[src/rtl/change_dispenser_if.sv]
// Payout bus for the change dispenser: start/amount request, coin offer handshake,
// refill inputs and status/stock outputs.
interface change_dispenser_if #(
    parameter int CNT_W = 4
);
    logic             start;
    logic [5:0]       amount;
    logic             coin_ack;
    logic             refill;
    logic [CNT_W-1:0] refill_n25;
    logic [CNT_W-1:0] refill_n10;
    logic [CNT_W-1:0] refill_n5;
    logic             busy;
    logic             coin_valid;
    logic [1:0]       coin;
    logic             done;
    logic             short;
    logic [5:0]       remaining;
    logic [CNT_W-1:0] stock_n25;
    logic [CNT_W-1:0] stock_n10;
    logic [CNT_W-1:0] stock_n5;

    modport master (
        output start, amount, coin_ack, refill, refill_n25, refill_n10, refill_n5,
        input  busy, coin_valid, coin, done, short, remaining,
               stock_n25, stock_n10, stock_n5
    );

    modport slave (
        input  start, amount, coin_ack, refill, refill_n25, refill_n10, refill_n5,
        output busy, coin_valid, coin, done, short, remaining,
               stock_n25, stock_n10, stock_n5
    );
endinterface

[src/rtl/change_dispenser.sv]
// Greedy change payout from finite coin stock; one coin offered at a time over valid/ack.
// First coin 2 edges after start; each further coin 1 SELECT cycle after the previous ack.
module change_dispenser #(
    parameter int CNT_W    = 4,
    parameter int INIT_N25 = 4,
    parameter int INIT_N10 = 4,
    parameter int INIT_N5  = 4
) (
    input  logic clk,
    input  logic rst,
    change_dispenser_if.slave bus
);
    typedef enum logic [1:0] {
        S_IDLE   = 2'd0,
        S_SELECT = 2'd1,
        S_OFFER  = 2'd2,
        S_DONE   = 2'd3
    } state_t;

    localparam logic [1:0]       C_NONE = 2'b00;
    localparam logic [1:0]       C_5    = 2'b01;
    localparam logic [1:0]       C_10   = 2'b10;
    localparam logic [1:0]       C_25   = 2'b11;
    localparam logic [CNT_W-1:0] ONE    = 1;

    state_t           r_state;
    state_t           w_next;
    logic [1:0]       r_coin;
    logic [1:0]       w_pick;
    logic [5:0]       w_coin_val;
    logic [5:0]       r_remaining;
    logic             r_short;
    logic [CNT_W-1:0] r_n25;
    logic [CNT_W-1:0] r_n10;
    logic [CNT_W-1:0] r_n5;
    logic             w_refill_en;
    logic             w_ack_en;

    function automatic logic [CNT_W-1:0] sat_add(input logic [CNT_W-1:0] a,
                                                 input logic [CNT_W-1:0] b);
        logic [CNT_W:0] s;
        s = {1'b0, a} + {1'b0, b};
        return s[CNT_W] ? {CNT_W{1'b1}} : s[CNT_W-1:0];
    endfunction

    always_comb begin
        w_pick = C_NONE;
        if (r_remaining >= 6'd25 && r_n25 != '0)
            w_pick = C_25;
        else if (r_remaining >= 6'd10 && r_n10 != '0)
            w_pick = C_10;
        else if (r_remaining >= 6'd5 && r_n5 != '0)
            w_pick = C_5;
    end

    always_comb begin
        w_coin_val = 6'd0;
        case (r_coin)
            C_5:     w_coin_val = 6'd5;
            C_10:    w_coin_val = 6'd10;
            C_25:    w_coin_val = 6'd25;
            default: w_coin_val = 6'd0;
        endcase
    end

    always_comb begin
        w_next = r_state;
        case (r_state)
            S_IDLE:   if (bus.start) w_next = S_SELECT;
            S_SELECT: w_next = (w_pick != C_NONE) ? S_OFFER : S_DONE;
            S_OFFER:  if (bus.coin_ack) w_next = S_SELECT;
            S_DONE:   w_next = S_IDLE;
            default:  w_next = S_IDLE;
        endcase
    end

    always_ff @(posedge clk or posedge rst) begin
        if (rst) r_state <= S_IDLE;
        else     r_state <= w_next;
    end

    assign w_refill_en = (r_state == S_IDLE) && bus.refill;
    assign w_ack_en    = (r_state == S_OFFER) && bus.coin_ack;

    always_ff @(posedge clk or posedge rst) begin
        if (rst) begin
            r_coin      <= C_NONE;
            r_remaining <= 6'd0;
            r_short     <= 1'b0;
        end else begin
            case (r_state)
                S_IDLE: if (bus.start) begin
                    r_remaining <= bus.amount;
                    r_short     <= 1'b0;
                end
                S_SELECT: r_coin <= w_pick;
                // selection guarantees remaining >= coin value, so no underflow
                S_OFFER:  if (bus.coin_ack) r_remaining <= r_remaining - w_coin_val;
                S_DONE:   r_short <= (r_remaining != 6'd0);
                default:  ;
            endcase
        end
    end

    always_ff @(posedge clk or posedge rst) begin
        if (rst) begin
            r_n25 <= CNT_W'(INIT_N25);
            r_n10 <= CNT_W'(INIT_N10);
            r_n5  <= CNT_W'(INIT_N5);
        end else if (w_refill_en) begin
            r_n25 <= sat_add(r_n25, bus.refill_n25);
            r_n10 <= sat_add(r_n10, bus.refill_n10);
            r_n5  <= sat_add(r_n5,  bus.refill_n5);
        end else if (w_ack_en) begin
            case (r_coin)
                C_25:    r_n25 <= r_n25 - ONE;
                C_10:    r_n10 <= r_n10 - ONE;
                C_5:     r_n5  <= r_n5  - ONE;
                default: ;
            endcase
        end
    end

    assign bus.busy       = (r_state != S_IDLE);
    assign bus.coin_valid = (r_state == S_OFFER);
    assign bus.coin       = (r_state == S_OFFER) ? r_coin : C_NONE;
    assign bus.done       = (r_state == S_DONE);
    assign bus.short      = r_short;
    assign bus.remaining  = r_remaining;
    assign bus.stock_n25  = r_n25;
    assign bus.stock_n10  = r_n10;
    assign bus.stock_n5   = r_n5;
endmodule

[src/flat_wrapper.sv]
// flat-port wrapper written by rule: the top's interface ports become plain ports
module change_dispenser_flat 
#(
    parameter int CNT_W    = 4,
    parameter int INIT_N25 = 4,
    parameter int INIT_N10 = 4,
    parameter int INIT_N5  = 4
)
  (clk, rst, bus_start, bus_amount, bus_coin_ack, bus_refill, bus_refill_n25, bus_refill_n10, bus_refill_n5, bus_busy, bus_coin_valid, bus_coin, bus_done, bus_short, bus_remaining, bus_stock_n25, bus_stock_n10, bus_stock_n5);
  change_dispenser_if #(.CNT_W(CNT_W)) bus_i ();
  input  logic clk;
  input  logic rst;
  input wire logic [$bits(bus_i.start)-1:0] bus_start;
  input wire logic [$bits(bus_i.amount)-1:0] bus_amount;
  input wire logic [$bits(bus_i.coin_ack)-1:0] bus_coin_ack;
  input wire logic [$bits(bus_i.refill)-1:0] bus_refill;
  input wire logic [$bits(bus_i.refill_n25)-1:0] bus_refill_n25;
  input wire logic [$bits(bus_i.refill_n10)-1:0] bus_refill_n10;
  input wire logic [$bits(bus_i.refill_n5)-1:0] bus_refill_n5;
  output wire logic [$bits(bus_i.busy)-1:0] bus_busy;
  output wire logic [$bits(bus_i.coin_valid)-1:0] bus_coin_valid;
  output wire logic [$bits(bus_i.coin)-1:0] bus_coin;
  output wire logic [$bits(bus_i.done)-1:0] bus_done;
  output wire logic [$bits(bus_i.short)-1:0] bus_short;
  output wire logic [$bits(bus_i.remaining)-1:0] bus_remaining;
  output wire logic [$bits(bus_i.stock_n25)-1:0] bus_stock_n25;
  output wire logic [$bits(bus_i.stock_n10)-1:0] bus_stock_n10;
  output wire logic [$bits(bus_i.stock_n5)-1:0] bus_stock_n5;
  assign bus_i.start = bus_start;
  assign bus_i.amount = bus_amount;
  assign bus_i.coin_ack = bus_coin_ack;
  assign bus_i.refill = bus_refill;
  assign bus_i.refill_n25 = bus_refill_n25;
  assign bus_i.refill_n10 = bus_refill_n10;
  assign bus_i.refill_n5 = bus_refill_n5;
  assign bus_busy = bus_i.busy;
  assign bus_coin_valid = bus_i.coin_valid;
  assign bus_coin = bus_i.coin;
  assign bus_done = bus_i.done;
  assign bus_short = bus_i.short;
  assign bus_remaining = bus_i.remaining;
  assign bus_stock_n25 = bus_i.stock_n25;
  assign bus_stock_n10 = bus_i.stock_n10;
  assign bus_stock_n5 = bus_i.stock_n5;
  change_dispenser #(.CNT_W(CNT_W), .INIT_N25(INIT_N25), .INIT_N10(INIT_N10), .INIT_N5(INIT_N5)) u_core (.clk(clk), .rst(rst), .bus(bus_i));
endmodule
[config.mk]
export PLATFORM = ihp-sg13g2
export DESIGN_NAME = change_dispenser_flat
export DESIGN_NICKNAME = d
export VERILOG_FILES = /design/src/rtl/change_dispenser_if.sv /design/src/rtl/change_dispenser.sv /design/src/flat_wrapper.sv
export SDC_FILE = /design/constraint.sdc
export NUM_CORES = 1
export LEC_CHECK = 0
export BUFFER_PORTS_ARGS = -buffer_cell sg13g2_buf_4
export CORE_ASPECT_RATIO = 1.1
export CORE_UTILIZATION = 50
export DETAILED_ROUTE_END_ITERATION = 10
export PLACE_DENSITY = 0.85
export RECOVER_POWER = 25
export SYNTH_ARGS = -nofsm -noshare
export SYNTH_HDL_FRONTEND = slang
export SYNTH_SLANG_ARGS = --single-unit
export TNS_END_PERCENT = 100
[constraint.sdc]
create_clock -name clk -period 1.2 [get_ports clk]
set_input_delay 0 -clock clk [delete_from_list [all_inputs] [get_ports clk]]
set_output_delay 0 -clock clk [all_outputs]
set_load 0.1 [all_outputs]
==> out/summary.txt <==
outcome: finished clean
Initial Util: 0.529
clk slew on worst S/H paths: 50 ps
pre-CTS setup slack: 10.9 ps
CP delay by family, top: simple AND/OR/NAND/NOR gates
MaxCap Viol Count: 0
Critical Path RT: 1270 ps
fillers: 343
Final Hold Violating Endpoints: 0
Ys Warns: 1
Vias: 2130
Routed Antenna Nets: 0
Slew Limit Fails: 0
crit path to: u_core.bus.stock_n25[0]
Worst path depth: 6
element type at the critical path end: register
Post-Syn Instances: 263
Worst Reg-to-Reg Cells: 6
critical path class: reg2reg
Synth Flop Type: dfrbpq_1
CTS root buf: buf_4
WP data arrival: 1210 ps
top cell type's share of synthesized area: 0.323
VDD IR-drop max: 0.0266 V
I/O Pins: 47
Seq cells post-synth: 23
Total Nets Final: 367
Detailed Place HPWL: 6200 um
Crit Path Max Fanout: 7
TritonCTS Buffers: 5
Yosys top cell by area: dfrbpq_1
Die Footprint: 14000 um^2
Max Freq: 0.879 GHz
Buf/Inv on CP: 1
Fin Hold WS: 14.7 ps
first-pass GRT wire length: 12700 um
Final setup viols: 0
Reg area: 1150 um^2
RSZ-0062 raised after global routing: yes
pin count of the biggest net entering global routing: 9
critical-path cell list: nor2_2 > and2_1 > buf_1 > a22oi_1 > xor2_1 > nand2b_1
Crit-path slowest cell: dfrbpq_2
post-route setup TNS: 0 ps
top post-synthesis cells by area: dfrbpq_1 (32%), a21oi_1 (7.3%), o21ai_1 (6.8%)
# diodes: 0
gr ovfl total: 0
clk sink count: 23
routed len/inst: 23.0 um
H-tree Lvls: 2
measured slew at the worst slew-check pin: 268 ps
Taps Inserted: 0
period utilization: 0.948
max-fanout violation count: 0
die height: 123 um
Leak Pwr: 159 nW
clk buf depth: 2
worst relative slew slack: 0.893
area of the multi-input gates: 2150 um^2
GRT Resource Usage Total: 0.0778
DRT Pass-1 Iters: 4
number of global-route vias before repair: 2070
min Tclk post-route: 1140 ps
final WL: 7910 um
routed vias/inst: 6.19
PortBufs: 46
initial antenna violation count: 0
total power: 0.00521 W
average size of a mapped cell: 13.2 um^2
CORE AREA: 6590 um^2
syn nets: 286
sequential-to-total area share from yosys stat: 0.323
Yosys cell types: 35
skew final: 4.74 ps
Area Overhead vs Synth: 28.8%
die width: 115 um
Post-route DRC: 0
setup ws final: 62.0 ps
gp weighted congestion: 0.498
share of layout cells above drive strength 1: 0.221
RR Startpoint: u_core.r_state[1]
Reg2Reg Setup Slack: 60 ps
Hold WC Path Type: in2reg
number of placement rows: 22
final core occ: 0.681
Reg-to-Reg End: u_core.bus.stock_n25[0]
post-synthesis cell area: 3480 um^2
Skew-Pair Late Insertion Delay: 190 ps
P per Cell Area: 1160 nW/um^2
CTS tree: built
Critical path origin: u_core.r_state[1]
DR iter-0 viols: 159
Max stage delay on crit path: 210 ps
Worst Setup Start Kind: register
-- how the worst min path moves through the flow --
stage,from,to,cells after the start
after floorplan,bus_coin_ack,u_core.r_state[1],1
after global placement,bus_start,u_core.bus.short,2
after detailed placement,bus_start,u_core.bus.short,2
after CTS,bus_amount[1],u_core.bus.remaining[1],3
after global routing,bus_refill_n25[2],u_core.bus.stock_n25[2],3
final,bus_amount[1],u_core.bus.remaining[1],3
-- cells in the mapped netlist, types with 2 or more instances --
cell / instances
buf_2: 2
xnor2_1: 8
a221oi_1: 10
dfrbpq_1: 23
a21o_1: 8
nor2b_1: 5
nor3_1: 7
a21oi_1: 28
or2_1: 6
and3_1: 7
inv_1: 21
and4_1: 6
o21ai_1: 26
a22oi_1: 12
and2_1: 7
xor2_1: 2
nand2_1: 19
nor4_1: 3
nor2_1: 22
nand3b_1: 4
mux2_1: 3
nand2b_1: 8
buf_1: 4
nand3_1: 6
or4_1: 2
buf_4: 3
nand4_1: 3
-- registers in the layout, summed over array words and instances, names as in the netlist --
| register | count |
|---|---|
| u_core.bus.remaining | 6 |
| u_core.bus.short | 1 |
| u_core.bus.stock_n10 | 4 |
| u_core.bus.stock_n25 | 4 |
| u_core.bus.stock_n5 | 4 |
| u_core.r_coin | 2 |
| u_core.r_state | 2 |
-- report_power, final --
group | switching, W | internal, W
Sequential | 0.000253 | 0.00146
Clock | 0.000166 | 0.000165
Combinational | 0.00211 | 0.00105
-- layout by cell type (no fill, tap or decap), types with 3 or more instances in the layout --
cell      count
buf_4        50
buf_1        31
a21oi_1      28
o21ai_1      26
inv_1        22
nor2_1       21
nand2_1      18
a22oi_1      12
dfrbpq_2     12
dfrbpq_1     11
a221oi_1     10
nand2b_1      8
a21o_1        8
xnor2_1       8
and2_1        7
and3_1        7
nor3_1        7
nand3_1       6
and4_1        6
or2_1         6
nor2b_1       5
nand3b_1      4
buf_2         4
nand4_1       3
mux2_1        3
nor4_1        3
-- tightest hold or removal path, cell delays in order --
cell,delay [ps]
buf_4,60
a21oi_1,70
o21ai_1,50
-- layout make-up --
class,count,area share
inverter,22,0.0279
clock inverter,1,0.00121
clock buffer,6,0.0178
sequential,23,0.256
timing repair buffer,83,0.218
multi-input combinational,209,0.479
-- cells by family (layout without fill, tap and decap cells) --
family | count (synthesis) | in the layout | share of synthesized area
multiplexers | 3 | 3 | 0.0156
AND/OR/NAND/NOR | 111 | 111 | 0.304
AO/OA/AOI/OAI | 85 | 85 | 0.253
flip-flops | 23 | 23 | 0.323
XOR/XNOR | 10 | 10 | 0.0417
buffers and inverters | 31 | 112 | 0.0620
-- what timing repair did --
item / in CTS / in global routing
endpoints found under the setup margin: 5 / 13
endpoints found under the hold margin: 2 / 0
pin swaps: 0 / 2
hold buffers: 2 / 0
resized for setup: 0 / 6
setup buffers: 2 / 6
-- through the flow --
step	cells	cell area, um^2
after CTS	338	4420
after floorplan	263	3510
after global placement	327	4280
final	344	4490
after global routing	344	4490
after detailed placement	327	4280
-- metal layers --
layer   global-route usage  up-vias  routed length, um
Metal1                   -     1128                  -
Metal2               0.203      947               4420
Metal3               0.115       52               3190
Metal4                   0        3                284
Metal5                   0        -                 20
Power figures use the tool's default switching activity.
